$ cat src/rtl/inst_loader.sv
// Boot-time instruction memory writer: parses an A5-framed program image from a
// byte stream, writes it word by word, and releases the CPU once the checksum matches.
module inst_loader #(
    parameter int                    ADDR_WIDTH = 16,
    parameter logic [ADDR_WIDTH-1:0] BASE_ADDR  = '0,
    parameter int                    MAX_WORDS  = 4096,
    parameter int                    TIMEOUT    = 1000000
) (
    input  logic                  clk,
    input  logic                  rst_n,
    input  logic [7:0]            rx_data,
    input  logic                  rx_valid,
    output logic [ADDR_WIDTH-1:0] wraddress,
    output logic [15:0]           data,
    output logic                  wren,
    output logic                  cpu_rst_n,
    output logic                  load_busy,
    output logic                  load_done,
    output logic                  load_err
);

    localparam logic [7:0]    START_BYTE = 8'hA5;
    localparam int            TW         = (TIMEOUT > 1) ? $clog2(TIMEOUT + 1) : 1;
    localparam logic [TW-1:0] TMO_LAST   = TW'(TIMEOUT - 1);
    localparam logic [16:0]   MAX_LEN    = 17'(MAX_WORDS);

    typedef enum logic [2:0] {
        S_IDLE,
        S_LEN_HI,
        S_LEN_LO,
        S_DATA_HI,
        S_DATA_LO,
        S_CHECK,
        S_DONE,
        S_ERROR
    } state_t;

    state_t                state_q, state_d;
    logic [15:0]           len_q, len_d;
    logic [7:0]            hi_q, hi_d;
    logic [7:0]            chk_q, chk_d;
    logic [15:0]           word_cnt_q, word_cnt_d;
    logic [TW-1:0]         tmo_q, tmo_d;
    logic [ADDR_WIDTH-1:0] addr_q, addr_d;
    logic [15:0]           data_q, data_d;
    logic                  wren_q, wren_d;
    logic                  cpu_rst_n_q, cpu_rst_n_d;
    logic                  busy_q, busy_d;
    logic                  done_q, done_d;
    logic                  err_q, err_d;

    logic [15:0]           len_new;
    logic                  in_frame;
    logic                  timed_out;

    assign in_frame = state_q inside {S_LEN_HI, S_LEN_LO, S_DATA_HI, S_DATA_LO, S_CHECK};

    always_comb begin
        state_d     = state_q;
        len_d       = len_q;
        hi_d        = hi_q;
        chk_d       = chk_q;
        word_cnt_d  = word_cnt_q;
        tmo_d       = '0;
        addr_d      = addr_q;
        data_d      = data_q;
        wren_d      = 1'b0;
        busy_d      = busy_q;
        done_d      = done_q;
        err_d       = err_q;
        cpu_rst_n_d = (state_q == S_DONE);
        len_new     = {len_q[15:8], rx_data};
        timed_out   = 1'b0;

        // The address advances in the cycle the write is presented, so the
        // memory sees the pre-increment address alongside wren.
        if (wren_q) begin
            addr_d = addr_q + ADDR_WIDTH'(1);
        end

        if (in_frame) begin
            if (rx_valid) begin
                tmo_d = '0;
            end else if (tmo_q == TMO_LAST) begin
                timed_out = 1'b1;
            end else begin
                tmo_d = tmo_q + TW'(1);
            end
        end

        case (state_q)
            S_IDLE, S_ERROR: begin
                if (rx_valid && rx_data == START_BYTE) begin
                    state_d    = S_LEN_HI;
                    chk_d      = '0;
                    err_d      = 1'b0;
                    busy_d     = 1'b1;
                    addr_d     = BASE_ADDR;
                    word_cnt_d = '0;
                end
            end
            S_LEN_HI: begin
                if (rx_valid) begin
                    len_d[15:8] = rx_data;
                    state_d     = S_LEN_LO;
                end
            end
            S_LEN_LO: begin
                if (rx_valid) begin
                    len_d = len_new;
                    if ({1'b0, len_new} > MAX_LEN) begin
                        state_d = S_ERROR;
                    end else if (len_new == 16'd0) begin
                        state_d = S_CHECK;
                    end else begin
                        state_d = S_DATA_HI;
                    end
                end
            end
            S_DATA_HI: begin
                if (rx_valid) begin
                    hi_d    = rx_data;
                    chk_d   = chk_q ^ rx_data;
                    state_d = S_DATA_LO;
                end
            end
            S_DATA_LO: begin
                if (rx_valid) begin
                    chk_d      = chk_q ^ rx_data;
                    data_d     = {hi_q, rx_data};
                    wren_d     = 1'b1;
                    word_cnt_d = word_cnt_q + 16'd1;
                    if (word_cnt_q + 16'd1 == len_q) begin
                        state_d = S_CHECK;
                    end else begin
                        state_d = S_DATA_HI;
                    end
                end
            end
            S_CHECK: begin
                if (rx_valid) begin
                    state_d = (rx_data == chk_q) ? S_DONE : S_ERROR;
                end
            end
            S_DONE: begin
            end
            default: begin
                state_d = S_ERROR;
            end
        endcase

        if (timed_out) begin
            state_d = S_ERROR;
        end

        if (state_d == S_ERROR && state_q != S_ERROR) begin
            err_d  = 1'b1;
            busy_d = 1'b0;
        end
        if (state_d == S_DONE && state_q != S_DONE) begin
            done_d = 1'b1;
            busy_d = 1'b0;
        end
    end

    always_ff @(posedge clk or negedge rst_n) begin
        if (!rst_n) begin
            state_q     <= S_IDLE;
            len_q       <= '0;
            hi_q        <= '0;
            chk_q       <= '0;
            word_cnt_q  <= '0;
            tmo_q       <= '0;
            addr_q      <= BASE_ADDR;
            data_q      <= '0;
            wren_q      <= 1'b0;
            cpu_rst_n_q <= 1'b0;
            busy_q      <= 1'b0;
            done_q      <= 1'b0;
            err_q       <= 1'b0;
        end else begin
            state_q     <= state_d;
            len_q       <= len_d;
            hi_q        <= hi_d;
            chk_q       <= chk_d;
            word_cnt_q  <= word_cnt_d;
            tmo_q       <= tmo_d;
            addr_q      <= addr_d;
            data_q      <= data_d;
            wren_q      <= wren_d;
            cpu_rst_n_q <= cpu_rst_n_d;
            busy_q      <= busy_d;
            done_q      <= done_d;
            err_q       <= err_d;
        end
    end

    assign wraddress = addr_q;
    assign data      = data_q;
    assign wren      = wren_q;
    assign cpu_rst_n = cpu_rst_n_q;
    assign load_busy = busy_q;
    assign load_done = done_q;
    assign load_err  = err_q;

endmodule

$ cat config.mk
export PLATFORM = ihp-sg13g2
export DESIGN_NAME = inst_loader
export DESIGN_NICKNAME = d
export VERILOG_FILES = /design/src/rtl/inst_loader.sv
export SDC_FILE = /design/constraint.sdc
export NUM_CORES = 1
export LEC_CHECK = 0
export ABC_CLOCK_PERIOD_IN_PS = 1270
export BUFFER_PORTS_ARGS = -buffer_cell sg13g2_buf_2
export CORE_AREA = 20 20 221 124
export DETAILED_ROUTE_END_ITERATION = 10
export DIE_AREA = 0 0 241 144
export PLACE_DENSITY = 0.84
export SLEW_MARGIN = 20
export SYNTH_ARGS = -nofsm -noshare
export SYNTH_HDL_FRONTEND = slang
export SYNTH_SLANG_ARGS = --single-unit
$ cat constraint.sdc
create_clock -name clk -period 1.27 [get_ports clk]
set_input_delay 0.1905 -clock clk [delete_from_list [all_inputs] [get_ports clk]]
set_output_delay 0.1905 -clock clk [all_outputs]
set_load 0.01 [all_outputs]
; ---- Word level (Yosys, flattened, before mapping)
; Index checks and enable logic that the tools add are counted.
[totals]
regBits = 108
input_bits = 11
out_inout_bits = 37
[op_classes]
add_sub_neg = 3
magnitude_cmp = 1
n_eq_ne = 18
muxes = 38
bitwise = 2
n_reduce_logical = 22
[op_table]
columns = operator, n
row1 = $mux 16, 5
row2 = $mux 20, 3
row3 = $add 16x1->16 const B, 2
row4 = $pmux 16 s2, 1
row5 = $pmux 8 s2, 2
row6 = $mux 3, 10
row7 = $mux 8, 3
row8 = $add 20x1->20 const B, 1
row9 = $eq 20x20->1 const B, 1
row10 = $eq 3x3->1 const B, 6
row11 = $pmux 3 s6, 1
row12 = $eq 16x16->1, 1
row13 = $gt 16x13->1 const B, 1
row14 = $logic_not 16->1, 1
row15 = $mux 1, 13
row16 = $reduce_and 2->1, 5
row17 = $reduce_and 3->1, 3
row18 = $eq 8x8->1, 1
row19 = $eq 8x8->1 const B, 1
row20 = $reduce_bool 2->1, 4
row21 = $xor 8x8->8, 1
row22 = $eq 3x2->1 const B, 2
row23 = $ne 3x3->1 const B, 2
row24 = $reduce_bool 3->1, 2
row25 = 8 further kinds, 12

; ---- Depth between registers and ports, before layout
; Gate-level depths: netlist of run 1.
[depth]
word_depth = 10
mapped_depth = 9
ltp_nobuf = 7

; ---- Worst setup path after synthesis of run 1
; Ideal clock, no wire load.
[synth_path]
kind = reg2reg
start = register word_cnt_q[8]
end = register state_q[2]
setup_time_ns = 0.117
arrival_ns = 1.183
required_time_ns = 1.153
slack_ns = -0.030
stages_incl_launch_ff = 8
n_path_buf = 1
period_less_slack_ns = 1.300
path_cell_list = dfrbpq_1 -> buf_16 -> nand4_1 -> nor3_2 -> nand3_1 -> mux2_1 -> and4_1 -> a21o_1
[synth_via]
elab_chain_cells = 6
[synth_rtl]
columns = item, line_no
row1 = from (decl), 42  ; logic [15:0] word_cnt_q, word_cnt_d;
row2 = from (signal assigned), 186  ; word_cnt_q <= word_cnt_d;
row3 = $add 16x1->16, 133  ; if (word_cnt_q + 16'd1 == len_q) begin
row4 = $eq 16x16->1, 133
row5 = $mux 3, 133
row6 = $mux 3, 128  ; if (rx_valid) begin
row7 = $pmux 3 s6, 91  ; case (state_q)
row8 = $mux 3, 152  ; if (timed_out) begin
row9 = named net state_d[2], 38  ; state_t state_q, state_d;
row10 = to (signal assigned), 182  ; state_q <= state_d;
row11 = to (decl), 38
; The timed path passes the listed nets, and every way through them passes these cells.
; A chain may end at the register's enable or synchronous reset.

; ---- Worst setup path after layout of run 1
[layout_path]
start = register state_q[1]
end = register done_q (netlist: load_done)
[layout_via]
elab_chain_cells = 6
[layout_rtl]
columns = item, line_no
row1 = "$eq 3x3->1, or another cell as far along", 91
row2 = $reduce_or 2->1 or $reduce_bool 5->1 (tied branches), "91, 56"
row3 = $pmux 3 s6 or $mux 1 (tied branches), "91, 81"
row4 = $mux 3, 152
row5 = $eq 3x3->1, 160  ; if (state_d == S_DONE && state_q != S_DONE) begin
row6 = $logic_and 1x1->1 (*), 160
row7 = to (signal assigned), 193  ; done_q <= done_d;
row8 = to (decl), 49  ; logic done_q, done_d;
; Every way passes the cells marked *; elsewhere a longest branch is shown, timed or not.

==> metrics, run 1 <==
min cycle time layout=1.33 ns; Syn Area/Cell=17.9 µm²; nature of the critical path startpoint=flop; Via density=6.48; reg-to-reg critical path startpoint=state_q[1]; largest net degree at the start of global routing=17; port buffer count=47; Vias=5,233; initial antenna violation count=0; DR iter-0 viols=416; Synth Instances=598; worst r2r dst=load_done; Ant. Diodes=0; Detail Route Antenna Nets=0; Nets=807; CP arrival=1.51 ns; Layout Cell Area excl Fill=13,100 µm²; Max-Cap Viols=0; fillers=841; Slew Viols, Final=0; unique cell type count in the Yosys netlist=35; Worst path max stage delay=0.20 ns; DRC Markers=0; die area=34,700 µm²; num tapcells=0; CTS Root Cell=buf_8; H-tree Lvls=4; WS Path Type=reg2reg; worst skew pair latency=0.30 ns; DP HPWL=16,400 µm; status=complete, but fails checks; Slew HR=0.867; synth warn=1; Yosys reg bits=108; top post-synthesis cells by count=dfrbpq_1 (108), nor2_1 (71), o21ai_1 (51), mux2_1 (43), nand2_1 (31); FMAX=754 MHz; first-pass GRT wire length=35,200 µm; clock slew at the register clock pins of the worst setup and hold paths=0.03 ns; Remaining Overflow, GRT=0; RSZ-0062 raised after global routing=yes; CP Cell Sequence=buf_2, buf_2, nor2b_1, nor2b_1, a221oi_1, buf_1, o21ai_1, a21o_1; Power, Total=13,300 µW; power per cell area=1010 nW/µm²; vias in the first global route=5,206; Peak VDD IR=28.2 mV; routed len/inst=28.3 µm; Die X=241 µm; Post-Layout Cell Count=808; top post-synthesis cells by area=dfrbpq_1 (49%), mux2_1 (7.3%), nor2_1 (4.8%); Reg2Reg Depth=8; Tcrit/Tclk final=1.04; Reg2Reg Setup Slack=-0.06 ns; Leak Pwr=0.525 µW; Yosys top cell area share=0.493; GP Congestion=0.463; Critical Path Slowest Stage Cell=dfrbpq_1; Detailed Routing Iterations Pass 1=5; Hold WC Path Type=in2reg; most common cell in the netlist=dfrbpq_1; placed inst area=11,800 µm²; CTS Buf Count=17; Hold WS=0.132 ns; Core Area=19,700 µm²; final worst slack=-0.0557 ns; Post-Syn Area=10,700 µm²; clk_skew=0.00515 ns; sequential fraction of the synthesis area=0.493; Worst Setup End Kind=flop; failing checks=fanout limit, setup timing; Max Buffers Root-to-Sink=2; Critical Path Sink=load_done; initial core utilization=0.544; Hold Buf Count CTS=0; final WL=22,900 µm; syn nets=609; Synth area leader=dfrbpq_1; Tot GR Track Use=0.0850; placed cell count=745; Tightest Pin Transition=0.335 ns; Finish-stage setup viols=8; largest fanout on the critical path=3; cell row count=26; CTS Sinks=108; Critical Path Source=state_q[1]; Synth-to-Final Area Change=22.4%; Hold Vio Cnt, Final=0; Core Util, Final=0.666; IO Pins=48; ratio of cells with drive above 1 in the final layout=0.208; max-fanout violation count=1; worst path required time=1.45 ns; Die Y=144 µm; CTS tree=done; Most used DFF post-synth=dfrbpq_1
[stage by stage]
step | setup TNS, ns | setup WS [ns]
floorplan | -0.00162 | -0.00162
global placement | -0.694 | -0.0947
detailed placement | -2.96 | -0.138
CTS | -0.0212 | -0.0187
global route | -1.35 | -0.142
finish | -0.294 | -0.0557
[what timing repair did]
item / 4_1_cts / 5_1_grt
setup endpoints to repair: 44 / 68
gates resized for setup: 19 / 43
pin swaps: 26 / 37
setup buffers: 19 / 18
[how the worst min path moves through the flow]
stage	slack, ns	from	end	cells after the start
floorplan	0.28	chk_q[3]	chk_q[3]	2
global placement	0.29	chk_q[3]	chk_q[3]	2
detailed placement	0.31	chk_q[0]	chk_q[0]	2
CTS	0.11	rx_data[2]	data[2]	2
global route	0.12	rx_data[2]	data[2]	2
finish	0.13	rx_data[2]	data[2]	2
[layout make-up]
class,count,area [µm²],area share
Timing Repair Buffer,232,2070,0.158
Clock inverter,4,21.8,0.00166
Clock buffer,27,822,0.0626
Inverter,12,67.1,0.00511
Sequential cell,108,5320,0.405
Multi-Input combinational cell,425,4830,0.368
[critical path: cells and delay by family (launching register included)]
family,cells,cell delay [ns]
AND/OR/NAND/NOR,2,0.27
buffers and inverters,3,0.29
flip-flops,1,0.20
AO/OA/AOI/OAI,3,0.45
[state kept, by name, summed over array words and instances (netlist names), 3 cells and up]
| name | cells |
|---|---|
| len_q | 16 |
| tmo_q | 20 |
| hi_q | 8 |
| data | 16 |
| word_cnt_q | 16 |
| wraddress | 16 |
| chk_q | 8 |
| state_q | 3 |
[cell families (layout without fill, tap and decap cells)]
| logic type | count (synthesis) | after routing | synth area share |
|---|---|---|---|
| AOI/OAI and AO/OA | 77 | 77 | 0.0712 |
| xor gates and xnor gates | 54 | 54 | 0.0730 |
| buffers and inverters | 65 | 275 | 0.0700 |
| DFF | 108 | 108 | 0.493 |
| muxes | 43 | 43 | 0.0727 |
| and+or+nand+nor | 251 | 251 | 0.220 |
[layer usage]
layer,up-vias,track usage,routed length (µm)
Metal3,253,0.123,8910
Metal2,2428,0.223,12400
Metal4,7,0.00547,1510
Metal5,-,0,45
Metal1,2545,-,-
[cells in the final DEF (no fill, tap or decap), drive strengths merged, types with 15 or more instances in the layout]
master / instances
xnor2: 24
inv: 16
nor2b: 15
dfrbpq: 108
nand2b: 19
nand3: 23
nor2: 71
nand2: 32
buf: 259
nand4: 21
xor2: 30
o21ai: 51
mux2: 43
[power breakdown]
group	switching [µW]	internal [µW]
Combinational	1790	1750
Clock	1010	1980
Sequential	582	6140
Total	3380	9870
Note: power is estimated with default switching activity, not from simulation.
==> run 2: changes to the inputs <==
- ABC_AREA: default -> 1
- CORE_AREA: 20 20 221 124 -> 20 20 212 120
- DIE_AREA: 0 0 241 144 -> 0 0 232 140
- PLACE_DENSITY: 0.84 -> 0.83
==> run 2 against run 1 <==
  * The run still ends with fanout limit, setup timing unresolved
  * Via count rose by 5.0%
  * Register-to-register slack worse by 0.77 ns
  * Clock power is essentially flat
  * Wire length up 0.53%
  * Critical endpoint is now load_busy
  * Highest routed layer unchanged
==> metrics, run 2 <==
Max Buffers Root-to-Sink=2; ratio of cells with drive above 1 in the final layout=0.290; Yosys top cell area share=0.553; worst path required time=1.45 ns; max-fanout violation count=1; Reg with most FFs=tmo_q; top post-synthesis cells by area=dfrbpq_1 (55%), nand2_1 (7.7%), nor2_1 (4.9%); Leak Pwr=0.425 µW; Hold Buf Count CTS=0; reg-to-reg critical path startpoint=word_cnt_q[0]; Tcrit/Tclk final=1.65; Min-Delay Path Depth=4; Reg2Reg Depth=21; Reg2Reg Setup Slack=-0.82 ns; syn nets=610; most common cell in the netlist=dfrbpq_1; Syn Area/Cell=16.0 µm²; sequential fraction of the synthesis area=0.553; worst skew pair latency=0.30 ns; placed inst area=11,400 µm²; num tapcells=0; routed len/inst=25.3 µm; largest net degree at the start of global routing=17; synth warn=1; fillers=695; Post-Syn Area=9570 µm²; Nets=908; worst r2r dst=load_busy; DR WL Metal4=1860 µm; IO Pins=48; Power, Total=12,800 µW; H-tree Lvls=4; DR iter-0 viols=446; vias in the first global route=5,353; Gate power share=0.266; Hold WC Path Type=in2reg; clock power share=0.237; clk_skew=0.00868 ns; Synth area leader=dfrbpq_1; Tightest Pin Transition=0.271 ns; Slew Viols, Final=0; Post-Layout Cell Count=910; Remaining Overflow, GRT=0; Largest register FFs=20; CTS tree=done; Hold WS=0.204 ns; Die Y=140 µm; CP arrival=2.27 ns; top post-synthesis cells by count=dfrbpq_1 (108), nand2_1 (101), nor2_1 (64), inv_1 (63), o21ai_1 (50); GP Congestion=0.468; most frequent cells in the layout=buf_1 (198), dfrbpq_1 (100), buf_2 (85); DP HPWL=14,200 µm; initial antenna violation count=0; clock slew at the register clock pins of the worst setup and hold paths=0.03 ns; Tot GR Track Use=0.0896; Slew HR=0.892; CTS Root Cell=buf_8; failing checks=fanout limit, setup timing; CTS Buf Count=17; power per cell area=962 nW/µm²; CTS Sinks=108; Pint=9500 µW; final worst slack=-0.823 ns; Peak VDD IR=14.7 mV; Switch Pwr=3300 µW; status=complete, but fails checks; Via density=6.04; Yosys reg bits=108; initial core utilization=0.529; Vias=5,494; Synth-to-Final Area Change=38.9%; port buffer count=47; most common cell after layout, fill and taps aside=buf_1; placed cell count=830; Hold EP=chk_q[2]; first-pass GRT wire length=34,500 µm; FMAX=478 MHz; Sw Ratio=0.258; min cycle time layout=2.09 ns; Finish-stage setup viols=37; sequential group share of total power=0.497; WS Path Type=reg2reg; Detail Route Antenna Nets=0; Layout Cell Area excl Fill=13,300 µm²; unique cell type count in the Yosys netlist=27; Die X=232 µm; nature of the critical path startpoint=flop; Metal2 Wirelength=12,200 µm; Worst Setup End Kind=flop; Metal3 WL=8910 µm; largest fanout on the critical path=4; final WL=23,000 µm; Max-Cap Viols=0; Synth Instances=599; die area=32,500 µm²; Hold Crit Start=rx_data[2]; DRC Markers=0; Most used DFF post-synth=dfrbpq_1; cell row count=25; Detailed Routing Iterations Pass 1=4; Ant. Diodes=0; Core Area=18,100 µm²; Hold Vio Cnt, Final=0; RSZ-0062 raised after global routing=yes
## run 2: final cells by class
class,count,area (µm²),area share
Sequential cell,108,5310,0.399
Inverter,83,546,0.0411
Multi-Input combinational cell,390,3920,0.295
Timing Repair Buffer,297,2680,0.201
Clock inverter,4,21.8,0.00164
Clock buffer,28,829,0.0623
## run 2: logic make-up (layout without fill, tap and decap cells)
kind of cell,count (synthesis),count (layout),share of synthesized area
AO/OA/AOI/OAI,65,65,0.0627
XOR/XNOR,26,26,0.0394
buffers and inverters,101,412,0.0735
flip-flops,108,108,0.553
multiplexers,8,8,0.0152
AND/OR/NAND/NOR,291,291,0.257
## run 2: worst max path at each step
stage / endpoint / from
CTS: load_busy / word_cnt_q[1]
global placement: load_busy / word_cnt_q[0]
global route: load_busy / word_cnt_q[0]
finish: load_busy / word_cnt_q[0]
floorplan: load_busy / word_cnt_q[0]
detailed placement: load_busy / word_cnt_q[2]
## run 2: power by group through the flow
stage          Combinational [µW]  Clock (µW)  Sequential [µW]
2_1_floorplan                1620           0             6360
4_1_cts                      3000        3030             6330
3_3_place_gp                 2720           0             6320
5_1_grt                      3740        3170             6420
3_5_place_dp                 2820           0             6350
6_report                     3400        3030             6360
## run 2: metal layers
metal	track usage	vias to the layer above	share of wire
Metal5	0	-	0.00017
Metal3	0.129	285	0.39
Metal1	-	2616	-
Metal4	0.00684	2	0.081
Metal2	0.236	2591	0.53
## run 2: per-stage QoR
step | util | setup slack [ns] | TNS, ns
6_report | 0.735 | -0.823 | -12.62
5_1_grt | 0.735 | -0.981 | -17.69
4_1_cts | 0.710 | -0.636 | -9.37
3_5_place_dp | 0.629 | -0.615 | -8.34
3_3_place_gp | 0.629 | -0.496 | -5.93
2_1_floorplan | - | -0.514 | -4.96
## run 2: repair_timing
item	in CTS	in global routing
gates resized for setup	30	115
pin swaps	17	23
setup buffers	103	28
setup endpoints to repair	50	81
## run 2: worst max-delay path: stages, from the launching register on
cell and delay, ns:
dfrbpq_2 0.21, nand2_2 0.07, nor3_2 0.11, buf_1 0.11, nand2_1 0.11, nand2b_1 0.09
nand2_2 0.08, xnor2_1 0.11, nand2_1 0.10, nor2_2 0.06, nand2_1 0.08, nor2_2 0.06
nand2_1 0.06, nor2_2 0.05, nand3_1 0.10, nor2_2 0.10, nand3_1 0.12, nand2_1 0.07
nand2_2 0.07, nand3_1 0.08, nand2_1 0.07, nor2b_2 0.05
==> run 3: changes to the inputs <==
- ABC_CLOCK_PERIOD_IN_PS: 1270 -> 2100
- CORE_AREA: 20 20 212 120 -> 20 20 202 115
- DIE_AREA: 0 0 232 140 -> 0 0 222 135
- GPL_TIMING_DRIVEN: default -> 0
- PLACE_DENSITY: 0.83 -> 0.87
- clock period: 1.27 -> 2.1 ns (I/O delays scaled with it)
==> run 3 against run 2 <==
  * The run ends with fanout limit unresolved
  * Core utilization shrank 5.9 points
  * Worst setup slack gained 0.84 ns
  * Clock-buffer cell count shrank 11
  * Sequential share of layout area grew 7.7 points
  * Global-route usage shrank 1.0 points
  * Power shrank 45%
  * Wire length shrank 22%
  * Fmax grew 0.57%
  * Critical endpoint unchanged
  * Largest power group unchanged
==> metrics, run 3 (synthesis gave the netlist of run 2 again) <==
Ant. Diodes=0; worst path required time=2.28 ns; Tightest Pin Transition=0.258 ns; power per cell area=635 nW/µm²; Max-Cap Viols=0; Via density=6.20; RSZ-0062 raised after global routing=yes; CTS Buf Count=17; clk_skew=0.00387 ns; Leak Pwr=0.410 µW; port buffer count=47; Tcrit/Tclk final=0.991; Reg2Reg Depth=13; DR WL Metal4=732 µm; Metal2 Wirelength=9730 µm; fillers=751; Tot GR Track Use=0.0793; cell row count=24; Reg2Reg Setup Slack=0.02 ns; Min-Delay Path Depth=2; most common cell after layout, fill and taps aside=dfrbpq_1; Hold WC Path Type=reg2reg; Metal3 Usage GRT=0.119; failing checks=fanout limit; final worst slack=0.0187 ns; Nets=726; routed len/inst=25.0 µm; initial core utilization=0.582; FMAX=480 MHz; Hold Vio Cnt, Final=0; Peak VDD IR=5.97 mV; DR iter-0 viols=246; CTS Root Cell=buf_8; most frequent cells in the layout=dfrbpq_1 (105), nand2_1 (90), inv_1 (66); Worst Setup End Kind=flop; initial antenna violation count=0; CTS tree=done; DRC Markers=0; final WL=17,900 µm; worst skew pair latency=0.30 ns; WS Path Type=reg2reg; Core Area=16,500 µm²; die area=30,000 µm²; min cycle time layout=2.08 ns; worst r2r dst=load_busy; CP arrival=2.27 ns; nature of the critical path startpoint=flop; vias in the first global route=4,350; largest net degree at the start of global routing=17; Finish-stage setup viols=0; IO Pins=48; CTS Sinks=108; Hold Crit Start=data[0]; Critical Path Slowest Stage Cell=dfrbpq_2; Die Y=135 µm; Slew Viols, Final=0; Max Buffers Root-to-Sink=2; Slew HR=0.897; Vias=4,442; num tapcells=0; DP HPWL=13,000 µm; CP Cell Sequence=nand2_2, nor3_2, nand4_1, nor3_2, nand4_1, nor3_2, buf_1, xnor2_1, xor2_1, nand4_1, nand2_2, nand3_1, nor2b_2; Largest register FFs=20; Worst path max stage delay=0.23 ns; status=complete, but fails checks; GRT Max-Usage Layer=Metal2; Detailed Routing Iterations Pass 1=4; clock slew at the register clock pins of the worst setup and hold paths=0.03 ns; Die X=222 µm; Remaining Overflow, GRT=0; reg-to-reg critical path startpoint=word_cnt_q[0]; ratio of cells with drive above 1 in the final layout=0.190; Metal3 WL=7430 µm; GR Metal4 Demand/Resource=0.00197; Hold EP=data[0]; first-pass GRT wire length=27,600 µm; GP Congestion=0.482; Core Util, Final=0.676; Reg with most FFs=tmo_q; largest fanout on the critical path=7; H-tree Lvls=4; Detail Route Antenna Nets=0; max-fanout violation count=1; Synth-to-Final Area Change=16.2%; GRT Metal2 Usage=0.207; Place WS=-0.0261 ns
run 3: changes by cell type in the layout (fill, tap and decap cells not counted), sizes merged:
cell,before,now
buf,325,132
run 3: worst max path at each step:
| stage | startpoint | to | slack, ns | cells after the start |
|---|---|---|---|---|
| floorplan | wren | wraddress[15] | 0.29 | 32 |
| global placement | word_cnt_q[0] | load_busy | 0.05 | 16 |
| detailed placement | word_cnt_q[0] | load_busy | -0.03 | 15 |
| CTS | word_cnt_q[0] | load_busy | 0.005 | 16 |
| global route | word_cnt_q[0] | load_busy | -0.13 | 13 |
| finish | word_cnt_q[0] | load_busy | 0.02 | 13 |
run 3: final cells by class:
type,instances,area (µm²),area share
flip-flops and latches,108,5300,0.476
multi-input cells,390,3640,0.327
inverters,83,490,0.0440
clock inverters,4,21.8,0.00196
plain buffers,16,125,0.0112
repair buffers,99,809,0.0727
clock buffers,17,749,0.0673
run 3: worst max-delay path: cells and delay by family, from the launching register on:
kind	cells	cell delay (ns)
simple gates	10	1.36
xor+xnor	2	0.29
flops	1	0.23
buf+inv	1	0.09
run 3: metal layers:
| layer | up-vias | share of wire |
|---|---|---|
| Metal3 | 140 | 0.42 |
| Metal1 | 2237 | - |
| Metal5 | - | 0.00022 |
| Metal2 | 2063 | 0.54 |
| Metal4 | 2 | 0.041 |
run 3: power breakdown:
group	switching, µW	internal [µW]	total (µW)
Clock	576	1150	1720
Sequential	266	3580	3850
Combinational	892	611	1500
run 3: metrics by stage:
| step | hold slack (ns) | instances | TNS, ns | power [µW] | cell area [µm²] |
|---|---|---|---|---|---|
| 2_1_floorplan | 0.258 | 599 | 0 | 4800 | 9570 |
| 3_3_place_gp | 0.272 | 646 | 0 | 5260 | 10000 |
| 3_5_place_dp | 0.279 | 678 | -0.0261 | 5400 | 10200 |
| 4_1_cts | 0.274 | 700 | 0 | 7140 | 11000 |
| 5_1_grt | 0.289 | 717 | -0.361 | 7370 | 11100 |
| 6_report | 0.292 | 717 | 0 | 7070 | 11100 |
run 3: timing repair:
action / CTS / global route
setup buffers: 1 / 19
resized for setup: 0 / 20
endpoints found under the setup margin: 3 / 8
pin swaps: 1 / 18
hold buffers: 0 / 0
